<file path="config.mk">
export PLATFORM = asap7
export DESIGN_NAME = audio_envelope_streamer
export DESIGN_NICKNAME = d
export VERILOG_FILES = /design/src/rtl/audio_pkg.sv /design/src/rtl/audio_envelope_streamer_buffer.sv /design/src/rtl/audio_envelope_streamer.sv
export SDC_FILE = /design/constraint.sdc
export NUM_CORES = 1
export LEC_CHECK = 0
export ABC_AREA = 1
export CAP_MARGIN = 25
export CORE_MARGIN = 1.5
export CORE_UTILIZATION = 47
export CORNER = TC
export CTS_CLUSTER_DIAMETER = 25
export CTS_CLUSTER_SIZE = 16
export DETAILED_ROUTE_END_ITERATION = 7
export DONT_BUFFER_PORTS = 1
export PLACE_DENSITY = 0.63
export SETUP_SLACK_MARGIN = 15.0
export SYNTH_ARGS = -nofsm -noshare
export SYNTH_HDL_FRONTEND = slang
export SYNTH_SLANG_ARGS = --single-unit
</file>
<file path="constraint.sdc">
# times in ps, capacitances in fF
create_clock -name clk -period 730 [get_ports clk]
set_input_delay 146 -clock clk [delete_from_list [all_inputs] [get_ports clk]]
set_output_delay 146 -clock clk [all_outputs]
set_load 0.5 [all_outputs]
</file>
<file path="src/rtl/audio_pkg.sv">
// Shared definitions for the envelope streamer: default sizes, the envelope
// record layout and the FSM state encoding.
package audio_pkg;

    localparam int DATA_W_DEF        = 32;
    localparam int NUM_INTERVALS_DEF = 10;
    localparam int IDX_W_DEF         = $clog2(NUM_INTERVALS_DEF);

    typedef enum logic {
        ST_IDLE   = 1'b0,
        ST_STREAM = 1'b1
    } state_t;

    // One streamed record at the default sizes; p2p is one bit wider than the operands.
    typedef struct packed {
        logic [IDX_W_DEF-1:0]  index;
        logic [DATA_W_DEF-1:0] amp_min;
        logic [DATA_W_DEF-1:0] amp_max;
        logic [DATA_W_DEF:0]   p2p;
    } env_rec_t;

endpackage

</file>
<file path="src/rtl/audio_envelope_streamer_buffer.sv">
// Interval record store: one synchronous write port, one combinational read
// port. Contents are not reset; only slots below the fill count are ever read.
module envelope_buffer #(
    parameter int DATA_W = 32,
    parameter int DEPTH  = 10,
    parameter int ADDR_W = $clog2(DEPTH)
) (
    input  logic              clk,
    input  logic              wr_en,
    input  logic [ADDR_W-1:0] wr_addr,
    input  logic [DATA_W-1:0] wr_min,
    input  logic [DATA_W-1:0] wr_max,
    input  logic [ADDR_W-1:0] rd_addr,
    output logic [DATA_W-1:0] rd_min,
    output logic [DATA_W-1:0] rd_max
);

    logic [2*DATA_W-1:0] mem [DEPTH];
    logic [2*DATA_W-1:0] rd_word;

    always_ff @(posedge clk) begin
        if (wr_en && (32'(wr_addr) < DEPTH)) begin
            mem[wr_addr] <= {wr_max, wr_min};
        end
    end

    // Addresses past the end (possible when DEPTH is not a power of two) read as zero.
    assign rd_word = (32'(rd_addr) < DEPTH) ? mem[rd_addr] : '0;
    assign rd_min  = rd_word[DATA_W-1:0];
    assign rd_max  = rd_word[2*DATA_W-1:DATA_W];

endmodule

</file>
<file path="src/rtl/audio_envelope_streamer.sv">
// Buffers one frame of (min, max) interval pairs and streams them out as
// {index, min, max, p2p} records over a valid/ready handshake.
//
// state     | meaning
// ST_IDLE   | accepting pairs and wr_done; waiting for start
// ST_STREAM | output registers hold a record; advancing on each handshake
module audio_envelope_streamer
    import audio_pkg::*;
#(
    parameter int DATA_W        = DATA_W_DEF,
    parameter int NUM_INTERVALS = NUM_INTERVALS_DEF,
    parameter int IDX_W         = $clog2(NUM_INTERVALS)
) (
    input  logic              clk,
    input  logic              reset_n,
    input  logic              wr_en,
    input  logic [DATA_W-1:0] wr_min,
    input  logic [DATA_W-1:0] wr_max,
    input  logic              wr_done,
    input  logic              start,
    output logic              out_valid,
    input  logic              out_ready,
    output logic [IDX_W-1:0]  out_index,
    output logic [DATA_W-1:0] out_min,
    output logic [DATA_W-1:0] out_max,
    output logic [DATA_W:0]   out_p2p,
    output logic              out_last,
    output logic              busy,
    output logic [IDX_W:0]    count,
    output logic              overflow
);

    localparam logic [IDX_W:0] FULL      = (IDX_W+1)'(NUM_INTERVALS);
    localparam logic [IDX_W:0] CNT_ONE   = (IDX_W+1)'(1);
    localparam logic [IDX_W-1:0] IDX_ONE = IDX_W'(1);

    state_t              state, state_nxt;
    logic                frame_ready, frame_ready_nxt;
    logic                overflow_nxt;
    logic [IDX_W:0]      count_nxt;
    logic                out_valid_nxt, out_last_nxt;
    logic [IDX_W-1:0]    out_index_nxt;
    logic [DATA_W-1:0]   out_min_nxt, out_max_nxt;
    logic [DATA_W:0]     out_p2p_nxt;

    logic                buf_we;
    logic [IDX_W-1:0]    next_idx;
    logic [IDX_W-1:0]    rd_addr;
    logic [DATA_W-1:0]   rd_min, rd_max;
    logic [DATA_W:0]     rd_p2p;
    logic                handshake;

    envelope_buffer #(
        .DATA_W (DATA_W),
        .DEPTH  (NUM_INTERVALS),
        .ADDR_W (IDX_W)
    ) u_buffer (
        .clk     (clk),
        .wr_en   (buf_we),
        .wr_addr (count[IDX_W-1:0]),
        .wr_min  (wr_min),
        .wr_max  (wr_max),
        .rd_addr (rd_addr),
        .rd_min  (rd_min),
        .rd_max  (rd_max)
    );

    assign handshake = out_valid & out_ready;
    assign next_idx  = out_index + IDX_ONE;
    // In IDLE the read port is parked on slot 0 so the first record is ready at start.
    assign rd_addr   = (state == ST_STREAM) ? next_idx : '0;
    // Sign-extend both operands first so the difference can never overflow.
    assign rd_p2p    = {rd_max[DATA_W-1], rd_max} - {rd_min[DATA_W-1], rd_min};
    assign busy      = (state == ST_STREAM);

    always_comb begin
        state_nxt       = state;
        frame_ready_nxt = frame_ready;
        overflow_nxt    = overflow;
        count_nxt       = count;
        out_valid_nxt   = out_valid;
        out_last_nxt    = out_last;
        out_index_nxt   = out_index;
        out_min_nxt     = out_min;
        out_max_nxt     = out_max;
        out_p2p_nxt     = out_p2p;
        buf_we          = 1'b0;

        case (state)
            ST_IDLE: begin
                if (wr_en) begin
                    if (count < FULL) begin
                        buf_we    = 1'b1;
                        count_nxt = count + CNT_ONE;
                    end else begin
                        overflow_nxt = 1'b1;
                    end
                end
                if (wr_done) begin
                    frame_ready_nxt = 1'b1;
                end
                if (start && frame_ready && (count != '0)) begin
                    state_nxt     = ST_STREAM;
                    out_valid_nxt = 1'b1;
                    out_index_nxt = '0;
                    out_min_nxt   = rd_min;
                    out_max_nxt   = rd_max;
                    out_p2p_nxt   = rd_p2p;
                    // A pair written on the start cycle still joins the frame.
                    out_last_nxt  = (count_nxt == CNT_ONE);
                end
            end

            ST_STREAM: begin
                if (wr_en) begin
                    overflow_nxt = 1'b1;
                end
                if (handshake) begin
                    if (out_last) begin
                        state_nxt       = ST_IDLE;
                        count_nxt       = '0;
                        frame_ready_nxt = 1'b0;
                        out_valid_nxt   = 1'b0;
                        out_last_nxt    = 1'b0;
                    end else begin
                        out_index_nxt = next_idx;
                        out_min_nxt   = rd_min;
                        out_max_nxt   = rd_max;
                        out_p2p_nxt   = rd_p2p;
                        out_last_nxt  = ({1'b0, next_idx} == (count - CNT_ONE));
                    end
                end
            end

            default: begin
                state_nxt = ST_IDLE;
            end
        endcase
    end

    always_ff @(posedge clk or negedge reset_n) begin
        if (!reset_n) begin
            state       <= ST_IDLE;
            frame_ready <= 1'b0;
            overflow    <= 1'b0;
            count       <= '0;
            out_valid   <= 1'b0;
            out_last    <= 1'b0;
            out_index   <= '0;
            out_min     <= '0;
            out_max     <= '0;
            out_p2p     <= '0;
        end else begin
            state       <= state_nxt;
            frame_ready <= frame_ready_nxt;
            overflow    <= overflow_nxt;
            count       <= count_nxt;
            out_valid   <= out_valid_nxt;
            out_last    <= out_last_nxt;
            out_index   <= out_index_nxt;
            out_min     <= out_min_nxt;
            out_max     <= out_max_nxt;
            out_p2p     <= out_p2p_nxt;
        end
    end

endmodule

</file>
---- Yosys cells after proc, flatten, opt, wreduce, memory -nomap -nowiden ----
Memories as Yosys holds them, arrays and structs flattened.
Index checks and enable logic that the tools add are counted.
storage, ports and cells
  bits in writable memories ............... 640
  latch bits .............................. 0
  register bits ........................... 111
  word-level logic and storage cells ...... 87
  bits in read-only memories .............. 0
  input bits .............................. 70
  memories kept ........................... 1
memories
  memory        depth  bits a word  rd ports  clocked after memory_dff  write ports  line                                  RTL
  u_buffer.mem  10     64           1         0                         1            audio_envelope_streamer_buffer.sv:18  logic [2*DATA_W-1:0] mem [DEPTH];
cells by class
  equality and inequality tests ........... 10
  add/subtract/negate cells ............... 4
  $lt $le $gt $ge ......................... 3
  $mul .................................... 0
  div/mod/pow operators ................... 0
  reductions and logical operators ........ 10
  shifts and indexed selects .............. 0
  bitwise operators ....................... 2
  muxes and demuxes ....................... 47
operator list
  kind                                                         count
  two-way mux 32 bit                                           6
  one-hot mux 32 bit (2 select lines)                          2
  two-way mux 33 bit                                           3
  one-hot mux 33 bit (2 select lines)                          1
  two-way mux 64 bit                                           1
  subtractor 32 x 32 -> 33 bit                                 1
  two-way mux 5 bit                                            5
  two-way mux 1 bit                                            18
  two-way mux 4 bit                                            4
  != test 2 bit (second input constant)                        7
  AND reduction 3 bit                                          4
  one-hot mux 1 bit (2 select lines)                           5
  one-hot mux 5 bit (2 select lines)                           1
  less-than comparator 4 bit (second input constant)           2
  one-hot mux 4 bit (2 select lines)                           1
  adder 5 x 1 -> 5 bit (second input constant)                 1
  == test 4 x 5 -> 1 bit                                       1
  == test 5 x 1 -> 1 bit (second input constant)               1
  less-than comparator 5 x 4 -> 1 bit (second input constant)  1
  nonzero test 5 bit                                           1
  subtractor 5 x 1 -> 5 bit (second input constant)            1
  adder 4 x 1 -> 4 bit (second input constant)                 1
  AND reduction 2 bit                                          2
  logical AND 1 bit                                            3
  other kinds (3)                                              3

---- Longest topological paths before layout ----
  depth in word-level cells ............... 8
  mapped depth ............................ 24
  mapped depth without buffers ............ 20

---- Hierarchy ----
Synthesis repeated with hierarchy kept, for this count alone.
unflattened totals
  cell total of the unflattened synthesis .. 4771
  area, all modules ....................... 608.773 um2
by module, submodules not included
  module                   cells an instance  area each (um2)  times used
  envelope_buffer          3790               486.505          1
  audio_envelope_streamer  981                122.268          1

---- Worst setup path after synthesis ----
No wires, ideal clock.
  path type ............................... register -> register
  start ................................... register out_index[1]
  end ..................................... register out_p2p[30]
  stages on the path, launching flop included .. 21
  buffers on the path ..................... 3
  path slack .............................. 175.6 ps
  arrival time ............................ 526.1 ps
  setup time .............................. 28.3 ps
  period minus slack after synthesis ...... 554.4 ps
  path through ............................ DFFASRHQNx1 > XOR2x2 > NAND2x1 > BUFx3 > BUFx3 > BUFx3 > NOR2x1 > OAI21x1 > NAND2x1 > AOI21x1 > NOR2x1 > FAx1 > INVx1 > AOI21x1 > OAI21x1 > OAI21x1 > NAND2x1 > AOI21x1 > AOI21x1 > XOR2x1 > OAI21x1
between the ends
  cells in the longest elaborated chain, start to end .. 8
  elaborated cells between the ends (all ways) .. 10
  classes of those cells .................. add/sub (2); order compare (1); mux (6); memory (1)
ends and longest elaborated chain
  element                                                                    line                                  RTL
  start: declaration                                                         audio_envelope_streamer.sv:23         output logic [IDX_W-1:0] out_index,
  start signal: assignment                                                   audio_envelope_streamer.sv:160        out_index <= out_index_nxt;
  adder 4 x 1 -> 4 bit (*)                                                   audio_envelope_streamer.sv:69         assign next_idx = out_index + IDX_ONE;
  two-way mux 4 bit (*)                                                      audio_envelope_streamer.sv:71         assign rd_addr = (state == ST_STREAM) ? next_idx : '0;
  memory (10 x 64 bit) / less-than comparator 4 bit (equally long branches)  n/a
  two-way mux 64 bit (*)                                                     audio_envelope_streamer_buffer.sv:28  assign rd_word = (32'(rd_addr) < DEPTH) ? mem[rd_addr] : '0;
  subtractor 32 x 32 -> 33 bit (*)                                           audio_envelope_streamer.sv:73         assign rd_p2p = {rd_max[DATA_W-1], rd_max} - {rd_min[DATA_W-1], rd_min};
  two-way mux 33 bit                                                         audio_envelope_streamer.sv:119        if (out_last) begin
  two-way mux 33 bit                                                         audio_envelope_streamer.sv:118        if (handshake) begin
  one-hot mux 33 bit (2 select lines) (*)                                    audio_envelope_streamer.sv:89         case (state)
  end signal: assignment                                                     audio_envelope_streamer.sv:163        out_p2p <= out_p2p_nxt;
  end: declaration                                                           audio_envelope_streamer.sv:26         output logic [DATA_W:0] out_p2p,
Every way passes the cells marked *; elsewhere a longest branch is shown, timed or not. The select of a mux whose other input is x is not followed.
A chain may end at the register's enable or synchronous reset.

---- Worst setup path in the final report ----
  start ................................... register out_index[0]
  end ..................................... register out_p2p[31]
Same word-level chain as after synthesis.

==> run_summary.xml <==
<?xml version="1.0" encoding="UTF-8"?>
<metrics>
  <group name="pwr">
    <metric name="power.density_cell_area" unit="nW/um^2">3390</metric>
    <metric name="vdd.ir_drop.worst" unit="V">0.00206</metric>
    <metric name="leakage" unit="uW">0.668</metric>
    <metric name="totalPowerFinal" unit="uW">2090</metric>
  </group>
  <group name="route">
    <metric name="route.detailed.wl_per_inst" unit="um">3.01</metric>
    <metric name="total_wirelength_of_the_detailed_routed_design" unit="um">15500</metric>
    <metric name="antenna_violating_nets_left" unit="">0</metric>
    <metric name="drc" unit="">0</metric>
    <metric name="drtPass1Iterations" unit="">4</metric>
    <metric name="drt-initial-drc-count" unit="">842</metric>
    <metric name="dr_total_vias" unit="">40900</metric>
    <metric name="drt-vias-per-instance" unit="">7.96</metric>
  </group>
  <group name="sta">
    <metric name="clock.fmax" unit="GHz">1.43</metric>
    <metric name="timing.final.setup_violations" unit="">0</metric>
    <metric name="fin_skew" unit="ps">10.7</metric>
    <metric name="finalCritPeriodShare" unit="%">95.9</metric>
    <metric name="report.final.slew_viol_count" unit="">0</metric>
    <metric name="finalHoldViolations" unit="">0</metric>
    <metric name="timing_worst_slew_pin_value" unit="ps">237</metric>
    <metric name="rsz0062_at_grt" unit="">false</metric>
    <metric name="slew_headroom" unit="%">25.8</metric>
    <metric name="setup-tns-final" unit="ps">0</metric>
    <metric name="timing.final.crit_period" unit="ps">700</metric>
  </group>
  <group name="clock_tree">
    <metric name="worst_setup_hold_path_clk_slew" unit="ps">16</metric>
    <metric name="cts.htree.levels" unit="">2</metric>
    <metric name="post_cts_resized" unit="">0</metric>
    <metric name="cts_setup_buffers" unit="">0</metric>
    <metric name="clock_sink_count" unit="">751</metric>
    <metric name="cts_root_buffer" unit="">BUFx8_ASAP7_75t_R</metric>
    <metric name="clock_path_buffers" unit="">3</metric>
    <metric name="clkLatencyLatePin" unit="ps">107</metric>
    <metric name="holdBufCountCts" unit="">0</metric>
    <metric name="cts_tree" unit="">built</metric>
    <metric name="tritoncts.num_buffers" unit="">52</metric>
  </group>
  <group name="logic_synthesis">
    <metric name="ys.flop_type" unit="">DFFHQNx1_ASAP7_75t_R</metric>
    <metric name="synth_sequential_area_ratio" unit="%">38.2</metric>
    <metric name="yosys.cell_count.top_type" unit="">NOR2x1_ASAP7_75t_R</metric>
    <metric name="yosysTopAreaCellShare" unit="%">31.2</metric>
    <metric name="post_synth_inst_count" unit="">4879</metric>
    <metric name="synth_top_cell_by_area" unit="">DFFHQNx1_ASAP7_75t_R</metric>
    <metric name="async_flop_share" unit="%">14.8</metric>
    <metric name="count_of_unique_library_cells_instantiated_by_yosys" unit="">40</metric>
    <metric name="postSynthAreaPerCell" unit="sq um">0.123</metric>
    <metric name="synth.top_cells.by_area" unit="">DFFHQNx1_ASAP7_75t_R, NOR2x1_ASAP7_75t_R, AO21x1_ASAP7_75t_R</metric>
    <metric name="ys.warnings.count" unit="">1</metric>
    <metric name="synth_commonest_cells" unit="">NOR2x1_ASAP7_75t_R, AO21x1_ASAP7_75t_R, DFFHQNx1_ASAP7_75t_R</metric>
    <metric name="yosys_register_bits" unit="">751</metric>
    <metric name="mappedNetlistArea" unit="sq um">599</metric>
  </group>
  <group name="grt">
    <metric name="grt_max_degree" unit="">114</metric>
    <metric name="gr-usage-all-layers" unit="%">12.1</metric>
    <metric name="wire_length_of_the_first_global_routing_pass" unit="um">22100</metric>
    <metric name="globalRoute.totalOverflow" unit="">0</metric>
    <metric name="first_global_vias" unit="">34300</metric>
  </group>
  <group name="run_status">
    <metric name="outcome" unit="">complete, no violations</metric>
  </group>
  <group name="die">
    <metric name="io_pins" unit="">180</metric>
    <metric name="die_width" unit="um">38.7</metric>
    <metric name="initial_utilization" unit="%">47.5</metric>
    <metric name="die_area" unit="sq um">1500</metric>
    <metric name="fp-row-count" unit="">131</metric>
    <metric name="area_of_the_core" unit="sq um">1260</metric>
    <metric name="floorplan.die.height" unit="um">38.7</metric>
  </group>
  <group name="critical_path">
    <metric name="critical_path_arrival" unit="ps">786</metric>
    <metric name="cp-end-kind" unit="">register</metric>
    <metric name="worst-path-max-fanout" unit="">62</metric>
    <metric name="cp-start-kind" unit="">register</metric>
    <metric name="worst-setup-path-type" unit="">reg -&gt; reg</metric>
    <metric name="critical_path_required" unit="ps">815</metric>
  </group>
  <group name="final_layout">
    <metric name="layout.nets" unit="">4871</metric>
    <metric name="layout-drive-gt1-share" unit="%">12.0</metric>
    <metric name="nFillCells" unit="">6534</metric>
    <metric name="area_taken_by_multi_input_logic_gates" unit="sq um">322</metric>
    <metric name="ff_latch_area" unit="sq um">229</metric>
    <metric name="layout.cells.non_filler" unit="">5144</metric>
    <metric name="area.growth.synth_to_final" unit="%">3.15</metric>
    <metric name="antenna-diode-count" unit="">0</metric>
  </group>
  <group name="placed_design">
    <metric name="hpwl" unit="um">10500</metric>
    <metric name="post-place-cells" unit="">5073</metric>
    <metric name="count_of_buffers_from_port_buffering" unit="">0</metric>
    <metric name="final_wtd_congestion" unit="">0.615</metric>
  </group>
  <group name="worst_hold_path">
    <metric name="hold_path_class" unit="">in -&gt; async</metric>
  </group>
  <group name="job">
    <metric name="maxCapViolations" unit="">0</metric>
  </group>
</metrics>
state kept, by name, indices dropped and copies added, names as in the netlist:
register      flops
overflow          1
frame_ready       1
out_max          32
out_valid         1
count             5
out_last          1
u_buffer.mem    640
out_min          32
out_index         4
busy              1
out_p2p          33
cell type report:
class,instances,share of cell area (%)
sequential,751,37.0
tie,111,0.786
inverter,432,3.09
clock buffer,71,2.85
timing repair buffer,127,2.52
multi-input combinational,3324,52.2
tap,328,1.55
stage by stage:
step           hold WS, ps  setup WS (ps)  cell area [sq um]  util [%]
6_report              18.7           29.7                617      49.0
5_1_grt               9.54           17.6                617      49.0
4_1_cts               10.1           61.7                617      49.0
3_5_place_dp          63.7           61.2                600      47.6
3_3_place_gp          63.8           64.3                600      47.6
2_1_floorplan         56.1            176                603         -
final timing paths:
kind / startpoint / to / slack (ps) / cells past startpoint
hold / removal: reset_n / out_p2p[19] / 19 / 0
hold reg to reg: out_p2p[0] / out_p2p[0] / 63 / 1
max in group asynchronous: reset_n / out_min[11] / 633 / 0
setup / recovery: out_index[0] / out_p2p[31] / 30 / 20
setup reg to reg: out_index[0] / out_p2p[31] / 30 / 20
min in group clk: wr_max[27] / u_buffer.mem[6][59] / 44 / 1
cells in the final DEF, fill, tap and decap left out, drive strengths merged, types with 2 or more instances in the layout:
master,Yosys,routed
OAI21,339,339
OR2,9,9
AOI21,283,283
BUF,371,198
AND2,54,54
AO22,2,2
XNOR2,22,22
DFFHQN,640,640
AND5,2,2
NAND3,8,8
DFFASRHQN,111,111
NOR2,981,981
AOI22,5,5
INV,432,432
AO32,4,4
XOR2,59,59
AND3,57,57
NAND2,469,469
NOR3,24,24
TIEHI,1,111
AO21,681,681
OR3,93,93
OA211,12,12
OA21,213,213
FA,2,2
AND4,2,2
where the power goes:
part           leakage, uW        switching, uW  internal (uW)
Combinational        0.488                 8.07          0.572
Clock               0.0270                  434            496
Sequential           0.154  0.00000000000000189           1150
routing by layer:
layer  vias to the layer above  wire length [um]  GRT usage [%]  part of all wire (%)
M1                       15300                 -              -                     -
M3                        2216              7220           24.1                    47
M4                         214              1670           3.45                    11
M5                           0               307           1.71                   2.0
M7                           -                 0              0                     0
M2                       23200              6270           29.9                    41
M6                           0                 0              0                     0
cell families (layout without fill, tap and decap cells):
logic type,count (synthesis),count (layout),synth area share (%)
buffers and inverters,803,630,7.97
AOI/OAI and AO/OA,1540,1540,26.2
other,1,111,0.00731
xor gates and xnor gates,81,81,2.18
adders and majority gates,2,2,0.0682
DFF,751,751,38.2
and+or+nand+nor,1701,1701,25.4
worst max-delay path: stages, from the launching register on:
cell                     delay, ps
DFFASRHQNx1_ASAP7_75t_R         81
BUFx6f_ASAP7_75t_R              41
NAND2x2_ASAP7_75t_R             47
BUFx24_ASAP7_75t_R              45
NOR2x1_ASAP7_75t_R              32
OAI21x1_ASAP7_75t_R             19
AOI21x1_ASAP7_75t_R             17
OAI21x1_ASAP7_75t_R             18
NAND2x1_ASAP7_75t_R             25
BUFx3_ASAP7_75t_R               33
AND2x2_ASAP7_75t_R              27
INVx1_ASAP7_75t_R               14
OAI21x1_ASAP7_75t_R             13
AOI21x1_ASAP7_75t_R             24
AOI21x1_ASAP7_75t_R             21
OAI21x1_ASAP7_75t_R             22
AOI21x1_ASAP7_75t_R             20
AO21x1_ASAP7_75t_R              29
FAx1_ASAP7_75t_R                47
NOR2x1_ASAP7_75t_R              16
AO21x1_ASAP7_75t_R              21
Note: power is estimated with default switching activity, not from simulation.
